--- config.mk ---
export PLATFORM = ihp-sg13g2
export DESIGN_NAME = melody_sequencer
export DESIGN_NICKNAME = d
export VERILOG_FILES = /design/src/rtl/melody_sequencer.sv
export SDC_FILE = /design/constraint.sdc
export NUM_CORES = 1
export LEC_CHECK = 0
export BUFFER_PORTS_ARGS = -buffer_cell sg13g2_buf_2
export CORE_MARGIN = 22
export CORE_UTILIZATION = 65
export CTS_BUF_LIST = sg13g2_buf_8 sg13g2_buf_16
export DETAILED_ROUTE_END_ITERATION = 16
export PLACE_DENSITY = 0.87
export SYNTH_ARGS = -nofsm -noshare
export SYNTH_HDL_FRONTEND = slang
export SYNTH_SLANG_ARGS = --single-unit
--- constraint.sdc ---
create_clock -name clk_i -period 7.3 [get_ports clk_i]
set_input_delay 0.365 -clock clk_i [delete_from_list [all_inputs] [get_ports clk_i]]
set_output_delay 0.365 -clock clk_i [all_outputs]
set_load 0.02 [all_outputs]
--- src/rtl/melody_sequencer.sv ---
// melody_sequencer: walks the song ROM from address 0, loads each note's
// duration into the shared timer, holds the note's pitch for the tone
// generator until the timer expires, then inserts a short silent gap before
// fetching the next note. Playback stops at an end marker (dur == 0) or at
// the top of the address space, or wraps to address 0 when looping.
module melody_sequencer #(
    parameter int ADDR_W     = 8,
    parameter int PITCH_W    = 8,
    parameter int DUR_W      = 16,
    parameter int TICK_SCALE = 100000,
    parameter int GAP_CYCLES = 2
) (
    input  logic                     clk_i,
    input  logic                     rst_i,
    input  logic                     start_i,
    input  logic                     stop_i,
    input  logic                     loop_i,
    output logic [ADDR_W-1:0]        rom_addr_o,
    input  logic [PITCH_W+DUR_W-1:0] rom_data_i,
    output logic                     timer_en_o,
    output logic [31:0]              timer_value_o,
    input  logic                     timeup_i,
    output logic [PITCH_W-1:0]       pitch_o,
    output logic                     note_strobe_o,
    output logic                     playing_o,
    output logic                     done_o
);

    // The gap counter counts down from GAP_CYCLES-1 to 0, so it only needs
    // enough bits to hold GAP_CYCLES-1 (at least one bit).
    localparam int                GAP_W    = (GAP_CYCLES > 1) ? $clog2(GAP_CYCLES) : 1;
    localparam logic [GAP_W-1:0]  GAP_LOAD = GAP_W'(GAP_CYCLES - 1);
    localparam logic [31:0]       TICK     = 32'(TICK_SCALE);

    typedef enum logic [2:0] {
        IDLE,
        FETCH,
        LOAD,
        PLAY,
        GAP,
        DONE
    } state_t;

    state_t              state_q;
    logic [ADDR_W-1:0]   romAddr_q;
    logic                timerEn_q;
    logic [31:0]         timerValue_q;
    logic [PITCH_W-1:0]  pitch_q;
    logic                noteStrobe_q;
    logic                playing_q;
    logic                done_q;
    logic [GAP_W-1:0]    gapCount_q;

    logic [PITCH_W-1:0]  romPitch;
    logic [DUR_W-1:0]    romDur;

    assign romPitch = rom_data_i[PITCH_W+DUR_W-1 -: PITCH_W];
    assign romDur   = rom_data_i[DUR_W-1:0];

    assign rom_addr_o    = romAddr_q;
    assign timer_en_o    = timerEn_q;
    assign timer_value_o = timerValue_q;
    assign pitch_o       = pitch_q;
    assign note_strobe_o = noteStrobe_q;
    assign playing_o     = playing_q;
    assign done_o        = done_q;

    // Sequencer FSM. Every output is a register updated alongside the state,
    // so nothing combinational reaches the ports. Reset and stop share the
    // same clearing path; the timer samples timer_value one edge after it is
    // loaded here, since both are registered at the LOAD->PLAY transition.
    always_ff @(posedge clk_i) begin
        if (rst_i || stop_i) begin
            state_q      <= IDLE;
            romAddr_q    <= '0;
            timerEn_q    <= 1'b0;
            timerValue_q <= '0;
            pitch_q      <= '0;
            noteStrobe_q <= 1'b0;
            playing_q    <= 1'b0;
            done_q       <= 1'b0;
            gapCount_q   <= '0;
        end else begin
            noteStrobe_q <= 1'b0;
            case (state_q)
                IDLE: begin
                    if (start_i) begin
                        state_q   <= FETCH;
                        romAddr_q <= '0;
                        playing_q <= 1'b1;
                    end
                end
                FETCH: begin
                    state_q <= LOAD;
                end
                LOAD: begin
                    if (romDur == '0) begin
                        if (loop_i) begin
                            state_q   <= FETCH;
                            romAddr_q <= '0;
                        end else begin
                            state_q   <= DONE;
                            playing_q <= 1'b0;
                            done_q    <= 1'b1;
                        end
                    end else begin
                        state_q      <= PLAY;
                        timerValue_q <= 32'(romDur) * TICK;
                        pitch_q      <= romPitch;
                        timerEn_q    <= 1'b1;
                        noteStrobe_q <= 1'b1;
                    end
                end
                PLAY: begin
                    if (timeup_i) begin
                        state_q    <= GAP;
                        timerEn_q  <= 1'b0;
                        pitch_q    <= '0;
                        gapCount_q <= GAP_LOAD;
                    end
                end
                GAP: begin
                    if (gapCount_q == '0) begin
                        if (romAddr_q == '1) begin
                            if (loop_i) begin
                                state_q   <= FETCH;
                                romAddr_q <= '0;
                            end else begin
                                state_q   <= DONE;
                                playing_q <= 1'b0;
                                done_q    <= 1'b1;
                            end
                        end else begin
                            state_q   <= FETCH;
                            romAddr_q <= romAddr_q + 1'b1;
                        end
                    end else begin
                        gapCount_q <= gapCount_q - 1'b1;
                    end
                end
                DONE: begin
                    if (start_i) begin
                        state_q   <= FETCH;
                        romAddr_q <= '0;
                        done_q    <= 1'b0;
                        playing_q <= 1'b1;
                    end
                end
                default: begin
                    state_q   <= IDLE;
                    timerEn_q <= 1'b0;
                    pitch_q   <= '0;
                    playing_q <= 1'b0;
                    done_q    <= 1'b0;
                end
            endcase
        end
    end

endmodule

==> results of run 1 <==
[stage by stage]
step | setup slack [ps] | utilization | cell area [sq um]
finish | 4100 | 0.726 | 13000
global route | 3860 | 0.726 | 13000
CTS | 4160 | 0.726 | 13000
detailed placement | 4000 | 0.712 | 12800
global placement | 4090 | 0.712 | 12800
floorplan | 4680 | - | 12400
[placed cells by master (no fill, tap or decap), types with 2 or more instances in the layout]
| cell | Yosys | final |
|---|---|---|
| a22oi_1 | 27 | 27 |
| nand3_1 | 31 | 31 |
| and4_1 | 3 | 3 |
| buf_8 | 6 | 9 |
| nor2_1 | 101 | 101 |
| o21ai_1 | 96 | 96 |
| inv_1 | 24 | 29 |
| nand2_2 | 2 | 2 |
| tiehi | 1 | 51 |
| buf_2 | 17 | 76 |
| nand3b_1 | 10 | 10 |
| a21oi_2 | 2 | 2 |
| a21oi_1 | 103 | 103 |
| xor2_1 | 38 | 38 |
| buf_1 | 47 | 59 |
| nand2b_1 | 33 | 33 |
| a221oi_1 | 14 | 14 |
| nor4_2 | 2 | 2 |
| xnor2_1 | 112 | 112 |
| nor3_1 | 36 | 36 |
| and2_1 | 23 | 23 |
| mux2_1 | 10 | 10 |
| nand2_1 | 116 | 116 |
| nor4_1 | 8 | 8 |
| nand4_1 | 7 | 7 |
| or2_1 | 16 | 16 |
| nor2b_1 | 21 | 21 |
| and3_1 | 9 | 9 |
| a21o_1 | 26 | 26 |
| dfrbpq_1 | 51 | 51 |
| tielo | 1 | 5 |
[cell type report]
| type | instances | area, sq um | share of cell area |
|---|---|---|---|
| Sequential cell | 51 | 2500 | 0.192 |
| Multi-Input combinational cell | 852 | 8640 | 0.663 |
| Inverter | 25 | 138 | 0.0106 |
| Clock buffer | 9 | 212 | 0.0163 |
| Clock inverter | 5 | 27.2 | 0.00209 |
| Timing Repair Buffer | 135 | 1120 | 0.0857 |
| Tie cell | 56 | 406 | 0.0312 |
[power groups by stage]
stage | registers [mW] | clock network (mW) | logic (mW)
5_1_grt | 0.383 | 0.175 | 0.579
2_1_floorplan | 0.387 | 0 | 0.435
3_5_place_dp | 0.386 | 0 | 0.517
6_report | 0.383 | 0.160 | 0.527
3_3_place_gp | 0.386 | 0 | 0.509
4_1_cts | 0.383 | 0.162 | 0.519
[flip-flops by register name (all words and copies together), names as in the netlist]
signal         flops
timer_value_o     27
pitch_o            8
rom_addr_o         8
state_q            3
done_o             1
gapCount_q         1
note_strobe_o      1
playing_o          1
timer_en_o         1
[synthesized netlist by cell type, types with 24 or more instances]
library cell,n
nor2_1,101
inv_1,24
o21ai_1,96
a21oi_1,103
nand3_1,31
nand2_1,116
nor3_1,36
a21o_1,26
xnor2_1,112
xor2_1,38
buf_1,47
nand2b_1,33
a22oi_1,27
dfrbpq_1,51
[worst max-delay path, delay by kind of cell]
family	cells	cell delay [ps]
and+or+nand+nor	3	460
AOI/OAI and AO/OA	4	550
xor gates and xnor gates	8	1420
buffers and inverters	3	430
[how the worst max path moves through the flow]
stage,from,to,slack [ps],depth (start not counted)
floorplan,rom_data_i[1],timer_value_o[25]$_SDFFE_PP0P_,4680,16
global placement,rom_data_i[3],timer_value_o[28]$_SDFFE_PP0P_,4090,18
detailed placement,rom_data_i[14],timer_value_o[28]$_SDFFE_PP0P_,4000,18
CTS,rom_data_i[14],timer_value_o[28]$_SDFFE_PP0P_,4160,18
global route,rom_data_i[5],timer_value_o[29]$_SDFFE_PP0P_,3860,18
finish,rom_data_i[14],timer_value_o[28]$_SDFFE_PP0P_,4100,18
[cell families (layout without fill, tap and decap cells)]
logic type,Yosys count,in the layout,share of synthesized area
AND/OR/NAND/NOR,423,423,0.300
buffers and inverters,100,174,0.0730
XOR/XNOR,150,150,0.181
flip-flops,51,51,0.208
AO/OA/AOI/OAI,269,269,0.222
multiplexers,10,10,0.0151
other,2,56,0.00121
[metal layers]
metal,track usage,vias up,wire [um]
Metal1,-,3650,-
Metal2,0.255,3150,12400
Metal3,0.167,224,11800
Metal4,0.000550,7,1150
Metal5,0,-,13
==> flow_metrics.tcl, run 1 <==
set metrics [dict create \
    status "finished, final reports clean" \
    fillers 950 \
    hold_viol 0 \
    grt_pass1_wl_mm 40.8 \
    antennaDiodeCount 0 \
    cts_tree "done" \
    clock_sinks 51 \
    cts_resized 0 \
    routedWlPerCell_um 22.4 \
    numCtsBuffers 9 \
    ys.warnings.count 1 \
    p_comb_frac 0.493 \
    fin_setup_tns_ps 0 \
    grt.total_usage 0.103 \
    tap_cells 0 \
    start_util 0.669 \
    max-vdd-ir-drop_v 0.00313 \
    drv_fanout 0 \
    grt_start_max_net_pins 9 \
    drtIter0Drc 450 \
    synth_largest_area_cell "dfrbpq_1" \
    holdPathEnd "timer_value_o[16]$_SDFFE_PP0P_" \
    syn_inst 1005 \
    synth_top_area_share 0.208 \
    ys.flop_type "dfrbpq_1" \
    drt_wl_total_mm 25.4 \
    worstPathCellList "buf_2 -> buf_1 -> buf_1 -> nand2_1 -> xor2_1 -> xnor2_1 -> xor2_1 -> xnor2_1 -> xnor2_1 -> xnor2_1 -> xnor2_1 -> nor3_1 -> nand2b_1 -> o21ai_1 -> a21oi_2 -> o21ai_1 -> xor2_1 -> a21oi_1" \
    drive_gt1_frac 0.0847 \
    critPathKind "in2reg" \
    io_buffer_count 76 \
    max_freq_ghz 0.313 \
    instances_no_fill 1133 \
    layout_min_cycle_time_ps 3200 \
    antenna_found_initial 0 \
    layout.nets 1160 \
    finalPower_mw 1.07 \
    coreArea_sq_um 18000 \
    grt-ovfl-total 0 \
    rsz0062_at_grt "false" \
    grt_pass1_vias 6764 \
    min_path_cells 2 \
    insertion_delay_ps 170 \
    synth_area_per_cell_sq_um 12.0 \
    cts_setup_buffers 0 \
    cap_violations 0 \
    drv_slew 0 \
    internal-power_mw 0.686 \
    end_kind "flop" \
    ant_nets 0 \
    drcViolationCount 0 \
    hp-class "reg2reg" \
    yosysSeqAreaShare 0.208 \
    yosys-top-cells-area "dfrbpq_1, xnor2_1, a21oi_1" \
    vias_per_cell 6.21 \
    switchingPower_mw 0.384 \
    path_max_fanout 8 \
    setup.worst_path.start_class "primary input" \
    critical_path.slowest_cell "xnor2_1" \
    critPathArrivalTime_ps 3240 \
    min_from "timer_value_o[16]$_SDFFE_PP0P_" \
    crit_required_ps 7340 \
    cp_slowest_stage_delay_ps 230 \
    crit_top_cell "xnor2_1" \
    htreeDepth 3 \
    leakagePower_nw 359 \
    pin_count 82 \
    p_sw_frac 0.359 \
    cts_root_buffer "buf_8" \
    powerDensity_nw_per_um2 82.1 \
    reg2reg_depth 10 \
    detail_route.first_pass.iterations 5 \
    synth_cell_types 40 \
    whs_ps 293 \
    slew_headroom 0.789 \
    ys_ff_latch 51 \
    place_congestion 0.558 \
    die_h_um 180 \
    r2r_end "rom_addr_o[4]$_SDFFE_PP0P_" \
    clk_pin_slew_worst_paths_ps 30 \
    die_x_um 180 \
    netlist_area_sq_um 12000 \
    syn_to_final_growth_pct 8.38 \
    clkPwrFrac 0.150 \
    tightest_slew_ps 528 \
    dp_hpwl_mm 21.2 \
    fin_worst_skew_ps 5.09 \
    cts_buffer_depth 2 \
    ctsHoldBuffers 0 \
    finalSetupViolCount 0 \
    vias 7031 \
    reg2reg_from "state_q[2]$_SDFFE_PP0P_" \
    rows 35 \
    die_area_sq_um 32400 \
    r2r_setup_slack_ps 5320 \
    dpl.cell_count 1119 \
    finalCritPeriodShare 0.438 \
    power_frac_seq 0.358 \
]
(Power assumes the default switching activity.)
==> run 2: changes to the inputs <==
- CORE_UTILIZATION: 65 -> 62
- PLACE_DENSITY: 0.87 -> 0.83
- clock period: 7.3 -> 3 ns (I/O delays scaled with it)
==> flow_metrics.tcl, run 2 (same netlist as run 1, synthesis figures left out) <==
set metrics [dict create \
    cts_tree "done" \
    dr_wl_metal3_mm 12.0 \
    coreArea_sq_um 18900 \
    antenna_found_initial 0 \
    finalPower_mw 2.63 \
    powerDensity_nw_per_um2 200 \
    path_max_fanout 6 \
    wl_metal2_mm 12.5 \
    io_buffer_count 76 \
    top_layer_used "Metal4" \
    grt_pass1_vias 6605 \
    hold_viol 0 \
    drtIter0Drc 480 \
    layout_min_cycle_time_ps 2720 \
    max-vdd-ir-drop_v 0.00971 \
    endpoint "timer_value_o[29]$_SDFFE_PP0P_" \
    slew_headroom 0.818 \
    layout.nets 1177 \
    cts_setup_buffers 0 \
    fin_worst_skew_ps 4.68 \
    end_kind "flop" \
    grt_pass1_wl_mm 40.1 \
    routedWlPerCell_um 22.2 \
    cts_buffer_depth 2 \
    crit_cells 19 \
    clk_pin_slew_worst_paths_ps 30 \
    place_congestion 0.520 \
    drive_gt1_frac 0.0878 \
    critPathArrivalTime_ps 2750 \
    drv_slew 0 \
    die_h_um 183 \
    pin_count 82 \
    tightest_slew_ps 456 \
    numCtsBuffers 9 \
    die_x_um 183 \
    cp_slowest_stage_delay_ps 200 \
    detail_route.first_pass.iterations 5 \
    grt-ovfl-total 0 \
    worstPathCellList "buf_2 -> buf_1 -> buf_1 -> nand3b_1 -> a21o_1 -> and4_1 -> nor4_1 -> xnor2_1 -> a21o_1 -> nand2_1 -> xnor2_1 -> nor3_1 -> nand3_1 -> inv_1 -> nand4_1 -> o21ai_1 -> buf_2 -> nor3_1 -> nor4_2" \
    critical_path.slowest_cell "a21o_1" \
    rows 36 \
    final_common_cell "nand2_1" \
    wl_metal4_mm 1.08 \
    htreeDepth 3 \
    insertion_delay_ps 180 \
    reg2reg_from "state_q[2]$_SDFFE_PP0P_" \
    cts_resized 0 \
    worst-path-buf-inv 5 \
    setup.worst_path.start "rom_data_i[5]" \
    ant_nets 0 \
    vias 7070 \
    grt.total_usage 0.0999 \
    dpl.cell_count 1133 \
    start_util 0.635 \
    largest_reg_flops 27 \
    crit_family "simple AND/OR/NAND/NOR gates" \
    min_path_cells 3 \
    utilization 0.695 \
    crit_required_ps 3030 \
    dp_hpwl_mm 21.2 \
    hp-class "in2reg" \
    drv_fanout 0 \
    cts_root_buffer "buf_8" \
    reg2reg_depth 10 \
    leakagePower_nw 410 \
    tap_cells 0 \
    fin_setup_tns_ps 0 \
    cap_violations 0 \
    final_cell_mix "nand2_1, xnor2_1, a21oi_1, nor2_1, o21ai_1" \
    status "finished, final reports clean" \
    drt_wl_total_mm 25.5 \
    antennaDiodeCount 0 \
    clock_sinks 51 \
    rsz0062_at_grt "false" \
    vias_per_cell 6.15 \
    drcViolationCount 0 \
    syn_to_final_growth_pct 9.49 \
    grt_start_max_net_pins 9 \
    r2r_setup_slack_ps 930 \
    ctsHoldBuffers 0 \
    critPathKind "in2reg" \
    max_freq_ghz 0.368 \
    finalSetupViolCount 0 \
    instances_no_fill 1150 \
    setup.worst_path.start_class "primary input" \
    die_area_sq_um 33600 \
    r2r_end "rom_addr_o[5]$_SDFFE_PP0P_" \
    finalCritPeriodShare 0.906 \
]
==> run 2: cell types whose count changed in the layout (fill, tap and decap cells not counted), sizes merged <==
cell  previous run  this run
buf            144       161
==> run 2: final cells by class <==
class	instances	area, sq um
clock inverter	5	27.2
fill	1031	5770
tie	56	406
inverter	25	138
clock buffer	9	212
multi-input combinational	852	8640
timing repair buffer	152	1250
sequential	51	2500
==> run 2: power by group <==
part	switching, mW	total (mW)	internal [mW]
Sequential	0.00275	0.931	0.929
Combinational	0.780	1.31	0.529
Clock	0.163	0.389	0.226
==> run 2: worst min-delay path by stage <==
stage                                    from                             end  slack, ps
2_1_floorplan                  rom_data_i[16]         pitch_o[0]$_SDFFE_PP0P_        260
3_3_place_gp   timer_value_o[19]$_SDFFE_PP0P_  timer_value_o[19]$_SDFFE_PP0P_        280
3_5_place_dp   timer_value_o[15]$_SDFFE_PP0P_  timer_value_o[15]$_SDFFE_PP0P_        290
4_1_cts                        rom_data_i[20]         pitch_o[4]$_SDFFE_PP0P_        150
5_1_grt                        rom_data_i[20]         pitch_o[4]$_SDFFE_PP0P_        150
6_report                       rom_data_i[20]         pitch_o[4]$_SDFFE_PP0P_        160
==> run 2: through the flow <==
stage	instance area (sq um)	setup slack (ps)	hold slack [ps]
global route	13200	38.8	148
detailed placement	12900	128	287
finish	13200	282	161
CTS	13100	298	150
global placement	12900	186	284
floorplan	12400	597	264
==> run 2: worst reg2reg max path, stage delays in order (launching register included) <==
cell      delay, ps
dfrbpq_1        210
buf_1           140
nor2b_1         230
nor2_1          110
a22oi_1         160
nor2_1          140
or2_1           130
a21oi_1         230
o21ai_1         320
o21ai_1         180
a21oi_1          90
==> run 2: routing by layer <==
| metal | track usage | vias up |
|---|---|---|
| Metal4 | 0.00242 | 0 |
| Metal5 | 0 | - |
| Metal3 | 0.162 | 201 |
| Metal1 | - | 3681 |
| Metal2 | 0.245 | 3188 |
==> run 3: changes to the inputs <==
- CORE_UTILIZATION: 62 -> 30
- PLACE_DENSITY: 0.83 -> unset
- SETUP_SLACK_MARGIN: unset -> 0.15
==> flow_metrics.tcl, run 3 (same netlist as run 1, synthesis figures left out) <==
set metrics [dict create \
    cp_slowest_stage_delay_ps 220 \
    finalPower_mw 2.67 \
    detail_route.first_pass.iterations 4 \
    antenna_found_initial 0 \
    top_layer_used "Metal4" \
    antennaDiodeCount 0 \
    die_area_sq_um 59700 \
    clock_sinks 51 \
    cts_root_buffer "buf_8" \
    setup.worst_path.start_class "primary input" \
    r2r_end "rom_addr_o[6]$_SDFFE_PP0P_" \
    critical_path.slowest_cell "xnor2_1" \
    finalSetupViolCount 0 \
    htreeDepth 3 \
    grt.total_usage 0.0614 \
    drtIter0Drc 401 \
    reg2reg_from "state_q[2]$_SDFFE_PP0P_" \
    design_area_sq_um 13300 \
    tightest_slew_ps 483 \
    drt_wl_total_mm 28.0 \
    worstPathCellList "buf_2 -> buf_2 -> buf_1 -> xnor2_1 -> xnor2_1 -> xnor2_1 -> xor2_1 -> a22oi_1 -> xnor2_1 -> o21ai_1 -> and2_1 -> a21o_1 -> nand2_1 -> a21o_2 -> a221oi_1 -> mux2_1 -> a21oi_2" \
    fin_setup_tns_ps 0 \
    powerDensity_nw_per_um2 201 \
    p_comb_frac 0.503 \
    min_from "rom_data_i[23]" \
    r2r_setup_slack_ps 1050 \
    slew_headroom 0.807 \
    drive_gt1_frac 0.0938 \
    start_util 0.306 \
    crit_top_cell "xnor2_1" \
    power_frac_seq 0.349 \
    internal-power_mw 1.70 \
    max_freq_ghz 0.372 \
    layout.nets 1189 \
    max-vdd-ir-drop_v 0.00744 \
    grt_pass1_vias 7020 \
    switchingPower_mw 0.969 \
    dpl.cell_count 1137 \
    numCtsBuffers 9 \
    leakagePower_nw 1660 \
    fillers 2713 \
    routedWlPerCell_um 24.1 \
    clkPwrFrac 0.148 \
    ctsHoldBuffers 0 \
    place_congestion 0.505 \
    worst-path-buf-inv 3 \
    cts_buffer_depth 2 \
    hold_viol 0 \
    layout_min_cycle_time_ps 2690 \
    cap_violations 0 \
    final_cell_mix "nand2_1, xnor2_1, a21oi_1, nor2_1, o21ai_1" \
    rows 52 \
    critPathKind "in2reg" \
    grt-ovfl-total 0 \
    placed_cell_area_sq_um 12900 \
    vias_per_cell 6.06 \
    holdPathEnd "pitch_o[7]$_SDFFE_PP0P_" \
    wl_metal2_mm 13.0 \
    pin_count 82 \
    grt_pass1_wl_mm 43.5 \
    syn_to_final_growth_pct 10.5 \
    instances_no_fill 1162 \
    io_buffer_count 76 \
    utilization 0.338 \
    tap_cells 0 \
    final_common_cell "nand2_1" \
    crit_family "XOR/XNOR gates" \
    crit_required_ps 3050 \
    p_sw_frac 0.363 \
    min_path_cells 3 \
    coreArea_sq_um 39300 \
    cts_tree "done" \
    dr_wl_metal3_mm 14.1 \
    drcViolationCount 0 \
    die_h_um 244 \
    vias 7041 \
    die_x_um 244 \
    path_max_fanout 7 \
    clk_pin_slew_worst_paths_ps 30 \
    grt_start_max_net_pins 9 \
    rsz0062_at_grt "false" \
    insertion_delay_ps 180 \
    largest_reg_flops 27 \
    drv_fanout 0 \
    fin_worst_skew_ps 4.30 \
    drv_slew 0 \
    finalCritPeriodShare 0.897 \
    hp-class "in2reg" \
    ant_nets 0 \
    critPathArrivalTime_ps 2740 \
    dp_hpwl_mm 23.9 \
    end_kind "flop" \
    wl_metal4_um 884 \
    reg2reg_depth 10 \
    status "finished, final reports clean" \
]
==> run 3: cell count changes in the layout (fill, tap and decap cells not counted), sizes merged <==
cell / change
buf: +12
==> run 3: metrics by stage <==
stage                     hold slack, ps  setup WS [ps]
after floorplan                      264            597
after global placement               284           8.32
after detailed placement             289          -1.80
after CTS                            143            191
after global routing                 149            130
final                                156            310
==> run 3: final cells by class <==
class | instances | area (sq um) | share of cell area
Multi-Input combinational cell | 852 | 8650 | 0.650
Sequential cell | 51 | 2500 | 0.188
Timing Repair Buffer | 164 | 1370 | 0.103
Tie cell | 56 | 406 | 0.0306
Clock buffer | 9 | 212 | 0.0160
Inverter | 25 | 138 | 0.0104
Clock inverter | 5 | 27.2 | 0.00205
==> run 3: worst max path at each step <==
| stage | start | end | slack [ps] | cells past startpoint |
|---|---|---|---|---|
| after floorplan | rom_data_i[1] | timer_value_o[25]$_SDFFE_PP0P_ | 600 | 16 |
| after global placement | rom_data_i[10] | timer_value_o[29]$_SDFFE_PP0P_ | 8 | 17 |
| after detailed placement | rom_data_i[10] | timer_value_o[29]$_SDFFE_PP0P_ | -2 | 17 |
| after CTS | rom_data_i[10] | timer_value_o[29]$_SDFFE_PP0P_ | 190 | 17 |
| after global routing | rom_data_i[6] | timer_value_o[27]$_SDFFE_PP0P_ | 130 | 18 |
| final | rom_data_i[1] | timer_value_o[25]$_SDFFE_PP0P_ | 310 | 17 |
==> run 3: per-layer routing <==
metal | vias to the layer above | track usage
Metal1 | 3707 | -
Metal2 | 3181 | 0.137
Metal3 | 153 | 0.110
Metal4 | 0 | 0.000370
Metal5 | - | 0
==> run 3: repair_timing <==
item,4_1_cts,5_1_grt
setup buffers,0,11
gates resized for setup,0,4
endpoints found under the hold margin,0,0
setup endpoints to repair,0,3
==> run 3: power by group through the flow <==
stage	clock network (mW)	logic (mW)	registers (mW)
5_1_grt	0.435	1.49	0.931
3_3_place_gp	0	1.30	0.940
4_1_cts	0.408	1.32	0.931
6_report	0.395	1.34	0.932
3_5_place_dp	0	1.32	0.941
2_1_floorplan	0	1.06	0.942
==> run 3: worst register-to-register path: cells and delay by family, from the launching register on <==
kind / cells / stage delay (ps)
flops: 1 / 200
buf+inv: 1 / 140
compound gates: 5 / 910
simple gates: 4 / 570
